File: config.mk
export PLATFORM = ihp-sg13g2
export DESIGN_NAME = fetch_seq_flat
export DESIGN_NICKNAME = d
export VERILOG_FILES = /design/src/rtl/core_pkg.sv /design/src/rtl/fetch_seq_if.sv /design/src/rtl/intr_latch.sv /design/src/rtl/fetch_seq.sv /design/src/flat_wrapper.sv
export SDC_FILE = /design/constraint.sdc
export NUM_CORES = 1
export LEC_CHECK = 0
export BUFFER_PORTS_ARGS = -buffer_cell sg13g2_buf_2
export CORE_AREA = 17 17 80 83
export DETAILED_ROUTE_END_ITERATION = 16
export DIE_AREA = 0 0 97 100
export HOLD_SLACK_MARGIN = 0.06
export PLACE_DENSITY = 0.52
export SLEW_MARGIN = 40
export SYNTH_ARGS = -nofsm -noshare
export SYNTH_HDL_FRONTEND = slang
export SYNTH_SLANG_ARGS = --single-unit
File: constraint.sdc
create_clock -name clk -period 0.8 [get_ports clk]
set_input_delay 0 -clock clk [delete_from_list [all_inputs] [get_ports clk]]
set_output_delay 0 -clock clk [all_outputs]
set_load 0.05 [all_outputs]
File: src/rtl/core_pkg.sv
// Shared fetch/control definitions: sequencer states, PC source encodings and
// the opcode constants that the fetch sequencer and control unit both decode.
package core_pkg;

    typedef enum logic [2:0] {
        ST_BOOT = 3'd0,
        ST_RUN  = 3'd1,
        ST_IMM  = 3'd2,
        ST_HALT = 3'd3,
        ST_INT1 = 3'd4,
        ST_INT2 = 3'd5
    } fetch_state_t;

    typedef enum logic [1:0] {
        PC_SEL_INC    = 2'd0,
        PC_SEL_BRANCH = 2'd1,
        PC_SEL_RESET  = 2'd2,
        PC_SEL_INTR   = 2'd3
    } pc_sel_t;

    localparam int         OPC_W_DEF   = 7;
    localparam logic [6:0] HLT_OPC_DEF = 7'b1100001;
    localparam logic [1:0] IMM_CLS_DEF = 2'b01;

endpackage

File: src/rtl/fetch_seq_if.sv
// Pipeline-side signals of the fetch sequencer: decode/execute status in,
// PC and IF/ID register controls out.
interface fetch_seq_if #(
    parameter int OPC_W = 7
);
    logic [OPC_W-1:0] opcode;
    logic             instr_valid;
    logic             mem_ready;
    logic             stall_in;
    logic             branch_taken;
    logic             intr;

    logic [1:0]       pc_sel;
    logic             pc_en;
    logic             ifid_en;
    logic             ifid_flush;
    logic             imm_cycle;
    logic             pc_save;
    logic             intr_ack;
    logic             halted;

    modport master (
        output opcode, instr_valid, mem_ready, stall_in, branch_taken, intr,
        input  pc_sel, pc_en, ifid_en, ifid_flush, imm_cycle, pc_save, intr_ack, halted
    );

    modport slave (
        input  opcode, instr_valid, mem_ready, stall_in, branch_taken, intr,
        output pc_sel, pc_en, ifid_en, ifid_flush, imm_cycle, pc_save, intr_ack, halted
    );
endinterface

File: src/rtl/intr_latch.sv
// Turns the level interrupt request into a single pending flag: set on a rising
// edge, cleared by the acknowledge, so a held request is serviced only once.
module intr_latch (
    input  logic clk,
    input  logic reset,
    input  logic intr,
    input  logic intr_ack,
    output logic intr_pend
);
    logic intr_q;
    logic intr_rise;

    assign intr_rise = intr & ~intr_q;

    // NOTE: non-blocking assignments keep intr_q and intr_pend sampling the
    // same pre-edge values regardless of statement order.
    always_ff @(posedge clk or negedge reset) begin
        if (!reset) begin
            intr_q    <= 1'b0;
            intr_pend <= 1'b0;
        end else begin
            intr_q    <= intr;
            intr_pend <= intr_rise | (intr_pend & ~intr_ack);
        end
    end
endmodule

File: src/rtl/fetch_seq.sv
// Fetch sequencer: boot vector fetch, two-word immediates, halt, interrupt
// entry and branch redirects, all decoded in the current cycle.
module fetch_seq
    import core_pkg::*;
#(
    parameter int               OPC_W   = OPC_W_DEF,
    parameter logic [OPC_W-1:0] HLT_OPC = HLT_OPC_DEF,
    parameter logic [1:0]       IMM_CLS = IMM_CLS_DEF
) (
    input logic        clk,
    input logic        reset,
    fetch_seq_if.slave bus
);
    fetch_state_t     state_q, state_d;
    pc_sel_t          pc_sel;
    logic             pc_en, ifid_en, ifid_flush, imm_cycle, pc_save, intr_ack, halted;
    logic             intr_pend;
    logic [OPC_W-1:0] opc;
    logic             is_halt, is_imm;

    assign opc     = bus.opcode;
    assign is_halt = bus.instr_valid && (opc == HLT_OPC);
    assign is_imm  = bus.instr_valid && (opc[OPC_W-1 -: 2] == IMM_CLS);

    intr_latch u_intr_latch (
        .clk       (clk),
        .reset     (reset),
        .intr      (bus.intr),
        .intr_ack  (intr_ack),
        .intr_pend (intr_pend)
    );

    always_ff @(posedge clk or negedge reset) begin
        if (!reset) state_q <= ST_BOOT;
        else        state_q <= state_d;
    end

    // NOTE: every output and state_d gets a default before the case so no
    // path through the decode can infer a latch.
    always_comb begin
        state_d    = state_q;
        pc_sel     = PC_SEL_INC;
        pc_en      = 1'b0;
        ifid_en    = 1'b0;
        ifid_flush = 1'b0;
        imm_cycle  = 1'b0;
        pc_save    = 1'b0;
        intr_ack   = 1'b0;
        halted     = 1'b0;

        case (state_q)
            ST_BOOT: begin
                pc_sel     = PC_SEL_RESET;
                ifid_flush = 1'b1;
                pc_en      = bus.mem_ready;
                if (bus.mem_ready) state_d = ST_RUN;
            end
            ST_RUN: begin
                if (bus.branch_taken) begin
                    pc_sel     = PC_SEL_BRANCH;
                    pc_en      = 1'b1;
                    ifid_flush = 1'b1;
                end else if (bus.stall_in) begin
                    pc_en   = 1'b0;
                    ifid_en = 1'b0;
                end else if (intr_pend) begin
                    ifid_flush = 1'b1;
                    state_d    = ST_INT1;
                end else if (is_halt) begin
                    ifid_flush = 1'b1;
                    state_d    = ST_HALT;
                end else if (is_imm) begin
                    // Hold IF/ID so the opcode stays visible while its immediate arrives.
                    pc_en = bus.mem_ready;
                    if (bus.mem_ready) state_d = ST_IMM;
                end else begin
                    pc_en   = bus.mem_ready;
                    ifid_en = bus.mem_ready;
                end
            end
            ST_IMM: begin
                imm_cycle = 1'b1;
                if (bus.branch_taken) begin
                    pc_sel     = PC_SEL_BRANCH;
                    pc_en      = 1'b1;
                    ifid_flush = 1'b1;
                    state_d    = ST_RUN;
                end else begin
                    pc_en   = bus.mem_ready;
                    ifid_en = bus.mem_ready;
                    if (bus.mem_ready) state_d = ST_RUN;
                end
            end
            ST_HALT: begin
                halted = 1'b1;
                if (intr_pend) state_d = ST_INT1;
            end
            ST_INT1: begin
                pc_save    = 1'b1;
                ifid_flush = 1'b1;
                state_d    = ST_INT2;
            end
            ST_INT2: begin
                pc_sel     = PC_SEL_INTR;
                ifid_flush = 1'b1;
                pc_en      = bus.mem_ready;
                intr_ack   = bus.mem_ready;
                if (bus.mem_ready) state_d = ST_RUN;
            end
            default: state_d = ST_BOOT;
        endcase

        // While reset is held the PC must not load, even though BOOT would follow mem_ready.
        if (!reset) begin
            pc_sel     = PC_SEL_RESET;
            pc_en      = 1'b0;
            ifid_en    = 1'b0;
            ifid_flush = 1'b1;
            imm_cycle  = 1'b0;
            pc_save    = 1'b0;
            intr_ack   = 1'b0;
            halted     = 1'b0;
        end
    end

    assign bus.pc_sel     = pc_sel;
    assign bus.pc_en      = pc_en;
    assign bus.ifid_en    = ifid_en;
    assign bus.ifid_flush = ifid_flush;
    assign bus.imm_cycle  = imm_cycle;
    assign bus.pc_save    = pc_save;
    assign bus.intr_ack   = intr_ack;
    assign bus.halted     = halted;
endmodule

File: src/flat_wrapper.sv
// flat-port wrapper written by rule: the top's interface ports become plain ports
module fetch_seq_flat import core_pkg::*;
#(
    parameter int               OPC_W   = OPC_W_DEF,
    parameter logic [OPC_W-1:0] HLT_OPC = HLT_OPC_DEF,
    parameter logic [1:0]       IMM_CLS = IMM_CLS_DEF
)
  (clk, reset, bus_opcode, bus_instr_valid, bus_mem_ready, bus_stall_in, bus_branch_taken, bus_intr, bus_pc_sel, bus_pc_en, bus_ifid_en, bus_ifid_flush, bus_imm_cycle, bus_pc_save, bus_intr_ack, bus_halted);
  fetch_seq_if #(.OPC_W(OPC_W)) bus_i ();
  input logic clk;
  input logic reset;
  input wire logic [$bits(bus_i.opcode)-1:0] bus_opcode;
  input wire logic [$bits(bus_i.instr_valid)-1:0] bus_instr_valid;
  input wire logic [$bits(bus_i.mem_ready)-1:0] bus_mem_ready;
  input wire logic [$bits(bus_i.stall_in)-1:0] bus_stall_in;
  input wire logic [$bits(bus_i.branch_taken)-1:0] bus_branch_taken;
  input wire logic [$bits(bus_i.intr)-1:0] bus_intr;
  output wire logic [$bits(bus_i.pc_sel)-1:0] bus_pc_sel;
  output wire logic [$bits(bus_i.pc_en)-1:0] bus_pc_en;
  output wire logic [$bits(bus_i.ifid_en)-1:0] bus_ifid_en;
  output wire logic [$bits(bus_i.ifid_flush)-1:0] bus_ifid_flush;
  output wire logic [$bits(bus_i.imm_cycle)-1:0] bus_imm_cycle;
  output wire logic [$bits(bus_i.pc_save)-1:0] bus_pc_save;
  output wire logic [$bits(bus_i.intr_ack)-1:0] bus_intr_ack;
  output wire logic [$bits(bus_i.halted)-1:0] bus_halted;
  assign bus_i.opcode = bus_opcode;
  assign bus_i.instr_valid = bus_instr_valid;
  assign bus_i.mem_ready = bus_mem_ready;
  assign bus_i.stall_in = bus_stall_in;
  assign bus_i.branch_taken = bus_branch_taken;
  assign bus_i.intr = bus_intr;
  assign bus_pc_sel = bus_i.pc_sel;
  assign bus_pc_en = bus_i.pc_en;
  assign bus_ifid_en = bus_i.ifid_en;
  assign bus_ifid_flush = bus_i.ifid_flush;
  assign bus_imm_cycle = bus_i.imm_cycle;
  assign bus_pc_save = bus_i.pc_save;
  assign bus_intr_ack = bus_i.intr_ack;
  assign bus_halted = bus_i.halted;
  fetch_seq #(.OPC_W(OPC_W), .HLT_OPC(HLT_OPC), .IMM_CLS(IMM_CLS)) u_core (.clk(clk), .reset(reset), .bus(bus_i));
endmodule
Word level (Yosys, flattened, before mapping):

Index checks and enable logic that the tools add are counted.

* input port bits: 14
* flip-flop bits (word level): 5
* word-level logic and storage cells: 70
* output and inout port bits: 9

* bitwise operators: 5
* mux-type cells: 43
* reduce and logical (&&, ||, !) cells: 7
* eq/ne operators: 12

Operator list (number)
* $mux W1: 28
* $mux W3: 9
* $pmux W3 S5: 1
* $eq A7 B7 Y1 const B: 1
* $eq A3 B2 Y1 const B: 2
* $eq A3 B3 Y1 const B: 2
* $ne A2 B2 Y1 const B: 3
* $pmux W1 S3: 2
* $pmux W2 S3: 1
* $reduce_and A5 Y1: 1
* $ne A4 B2 Y1 const B: 1
* $ne A4 B3 Y1 const B: 1
* $reduce_or A2 Y1: 2
* $eq A3 B1 Y1 const B: 1
* $logic_not A3 Y1: 1
* $reduce_or A3 Y1: 1
* $and A1 B1 Y1: 2
* $eq A2 B1 Y1 const B: 1
* $logic_and A1 B1 Y1: 2
* $mux W2: 1
* $not A1 Y1: 2
* $pmux W1 S2: 1
* $or A1 B1 Y1: 1

Longest topological paths before layout:

* depth after elaboration: 9
* gate-level depth with buffers: 5
* depth with buffers taken out: 4

By module:

From an unflattened synthesis, not the netlist that was laid out.

* cell total of the unflattened synthesis: 77
* area total of the unflattened synthesis: 948.8 µm²

By module, submodules not included
* fetch_seq: instances 1, area an instance 827.3 µm², cells an instance 72, sequential area each 147.0 µm²
* intr_latch: instances 1, area an instance 121.6 µm², cells an instance 5, sequential area each 98.0 µm²

Worst setup path after synthesis:

No wires, ideal clock.

* path kind: register to output
* from: register u_core.state_q[0]
* to: output port bus_ifid_en
* data required time: 0.800 ns
* stages on the path, launching flop included: 6
* slack: -0.505 ns
* path buffers: 1
* arrival time: 1.305 ns
* cell sequence: dfrbpq_1 buf_8 nand2b_1 nor3_1 nand3b_1 o21ai_1

* word-level cells in the longest chain between the ends: 3
* elaborated cells on any way between the ends: 4
* classes of those cells: eq/ne: 2; mux: 2

RTL lines
* start, declared: line fetch_seq.sv:14 `fetch_state_t state_q, state_d;`
* start signal, assigned: line fetch_seq.sv:35 `else state_q <= state_d;`
* $eq A3 B2 Y1 / $eq A3 B1 Y1 (equally long branches): line fetch_seq.sv:51 `case (state_q)`
* $pmux W1 S2 (*): line fetch_seq.sv:51
* $mux W1 (*): line fetch_seq.sv:114 `if (!reset) begin`
* end, declared: line flat_wrapper.sv:20 `output wire logic [$bits(bus_i.ifid_en)-1:0] bus_ifid_en;`

Mark *: on every way between the ends. The rest lies on a longest branch, timed or not.

Worst setup path in the final report:

* from: register u_core.state_q[1]
* to: output port bus_ifid_en

Same word-level chain as after synthesis.

==> flow_summary.toml <==
[setup_path]
worstRegToRegCells = 7
ff2ff_setup_slack_ns = -0.05
worst-path-max-fanout = 4
cp.required_ns = 0.80
endpoint_kind = "output port"
crit_path_start_kind = "flip-flop"
r2r-end = "u_core.u_intr_latch.intr_pend"
r2r_start = "u_core.state_q[1]"
crit_type = "reg -> out"
crit_arrival_ns = 0.98

[floorplan]
fp.dieH_um = 100
taps = 0
dieArea_um2 = 9700
die_x_um = 97
io_pins = 23
start_util = 0.235
core_um2 = 3770
num_rows = 16

[global_route]
grt_max_degree = 9
antenna_found_initial = 0
grt_pass1_vias = 731
grtUsageTotal = 0.0420
grt_overflow = 0
grt_pass1_wl_um = 4450

[hold_path]
hp-class = "in -> reg"
hold_start = "bus_mem_ready"
hold_end = "u_core.state_q[0]"
min_path_cells = 3

[layout]
regArea_um2 = 252
antenna_cells = 0
drive_gt1_frac = 0.466
fin_util = 0.437
multiInputGateArea_um2 = 662
nets = 146
num-fill-cells = 251
area_delta_synth_final_pct = 85.7

[clock_network]
clock_tree.root_cell = "buf_2"
cts_tree = "built"
clk_pin_slew_worst_paths_ns = 0.04
cts_buffer_depth = 2
clk_latency_ns = 0.14
numCtsBuffers = 3
cts_sinks = 5
htreeDepth = 1

[sta]
tightestPinTransition_ns = 0.164
drv_slew = 0
drv_fanout = 0
fin_skew_ns = 0.00496
fmax_ghz = 1.02
setup_viol = 10
rsz0062_at_grt = "true"
setup_ws_ns = -0.183
fin_crit_ns = 0.983
finalSetupTns_ns = -1.07
slew_headroom = 0.935
hold_violations = 0
final.period_utilization = 1.23
hold_slack_ns = 0.139

[placement]
dp_slack_ns = -0.0464
gp_congestion = 0.532
dp_hpwl_um = 2060
port_buffers = 22

[pwr]
total_power_w = 0.00199
p_leak_nw = 144
vdd.ir_drop.worst_mv = 7.83
powerDensity_nw_per_um2 = 1210

[route]
drc = 0
routedWlPerCell_um = 20.6
first_pass_iters = 4
num_vias = 693
vias_per_cell = 5.29
ant_nets = 0
wirelength_um = 2690
first_iter_violations = 45

[logic_synthesis]
syn_area_um2 = 887
syn_area_per_cell_um2 = 12.2
synth_top_area_share = 0.276
yosysTopAreaCell = "dfrbpq_1"
yosys-top-cells-count = "nor2_1, nor2b_1, o21ai_1"
synth_cell_type_count = 23
yosys_most_used_dff = "dfrbpq_1"
ys_seq_area_frac = 0.276
synthCells = 73
synth_seq_cells = 5
synth_fp_nets = 87
yosys-top-cells-area = "dfrbpq_1, nor2b_1, o21ai_1"
yosysWarnings = 1

[job]
cap_violations = 0

[status]
violations = "setup timing"
outcome = "complete, but fails checks"
==> flip-flops by register name, indices dropped and copies added (netlist names) <==
signal,count
u_core.u_intr_latch.intr_pend,1
u_core.state_q,3
u_core.u_intr_latch.intr_q,1
==> cell usage in the layout, fill, tap and decap left out, types with 2 or more instances in the layout <==
cell      instances
buf_2            21
buf_1            21
buf_8            11
o21ai_1           8
inv_1             5
nor2b_1           5
a21oi_1           5
buf_4             5
nor2_2            4
nor2_1            4
a22oi_1           4
dfrbpq_2          4
or2_1             3
nor2b_2           3
nand2b_2          3
nor3_2            3
inv_2             2
nand2b_1          2
nand3b_1          2
a21o_1            2
a21oi_2           2
==> where the power goes <==
part | internal [W] | switching (W) | total [W]
Combinational | 0.000722 | 0.000625 | 0.00135
Clock | 0.0000774 | 0.0000677 | 0.000145
Sequential | 0.000442 | 0.0000526 | 0.000495
==> area by class of cell <==
cell class	instances	share of cell area
Timing Repair Buffer	56	0.403
Sequential cell	5	0.153
Inverter	6	0.0220
Clock inverter	1	0.00330
Multi-Input combinational cell	60	0.402
Clock buffer	3	0.0165
==> worst max path at each step <==
stage / startpoint / endpoint / cells past startpoint
5_1_grt: u_core.state_q[1] / bus_ifid_en / 4
6_report: u_core.state_q[1] / bus_ifid_en / 4
2_1_floorplan: u_core.state_q[0] / bus_ifid_en / 5
3_5_place_dp: u_core.state_q[0] / u_core.state_q[1] / 5
3_3_place_gp: u_core.state_q[0] / u_core.state_q[1] / 5
4_1_cts: u_core.state_q[2] / bus_ifid_en / 4
==> through the flow <==
| step | instances | cell area, um^2 |
|---|---|---|
| detailed placement | 117 | 1250 |
| global placement | 117 | 1250 |
| CTS | 127 | 1550 |
| global route | 131 | 1650 |
| finish | 131 | 1650 |
| floorplan | 73 | 905 |
==> per-layer routing <==
metal   vias to the layer above  wire (um)  GRT usage
Metal1                      377          -          -
Metal2                      308       1450      0.113
Metal3                        8       1200     0.0623
Metal4                        0         47          0
Metal5                        -          0          0
==> worst max-delay path, cell delays in order (launching register included) <==
cell and delay (ns):
dfrbpq_2 0.21, or4_1 0.19, or3_2 0.18, o21ai_1 0.10
buf_4 0.15
==> cell families after synthesis <==
logic type      synth area share
buf+inv                   0.0736
xor+xnor                  0.0164
simple gates               0.403
compound gates             0.231
flops                      0.276
==> timing repair <==
action / 4_1_cts / 5_1_grt
resized for setup: 33 / 16
hold buffers: 1 / 0
pin swaps: 10 / 8
gates cloned: 0 / 0
endpoints found under the hold margin: 1 / 0
endpoints found under the setup margin: 12 / 13
setup buffers: 6 / 7
(Power assumes the default switching activity.)
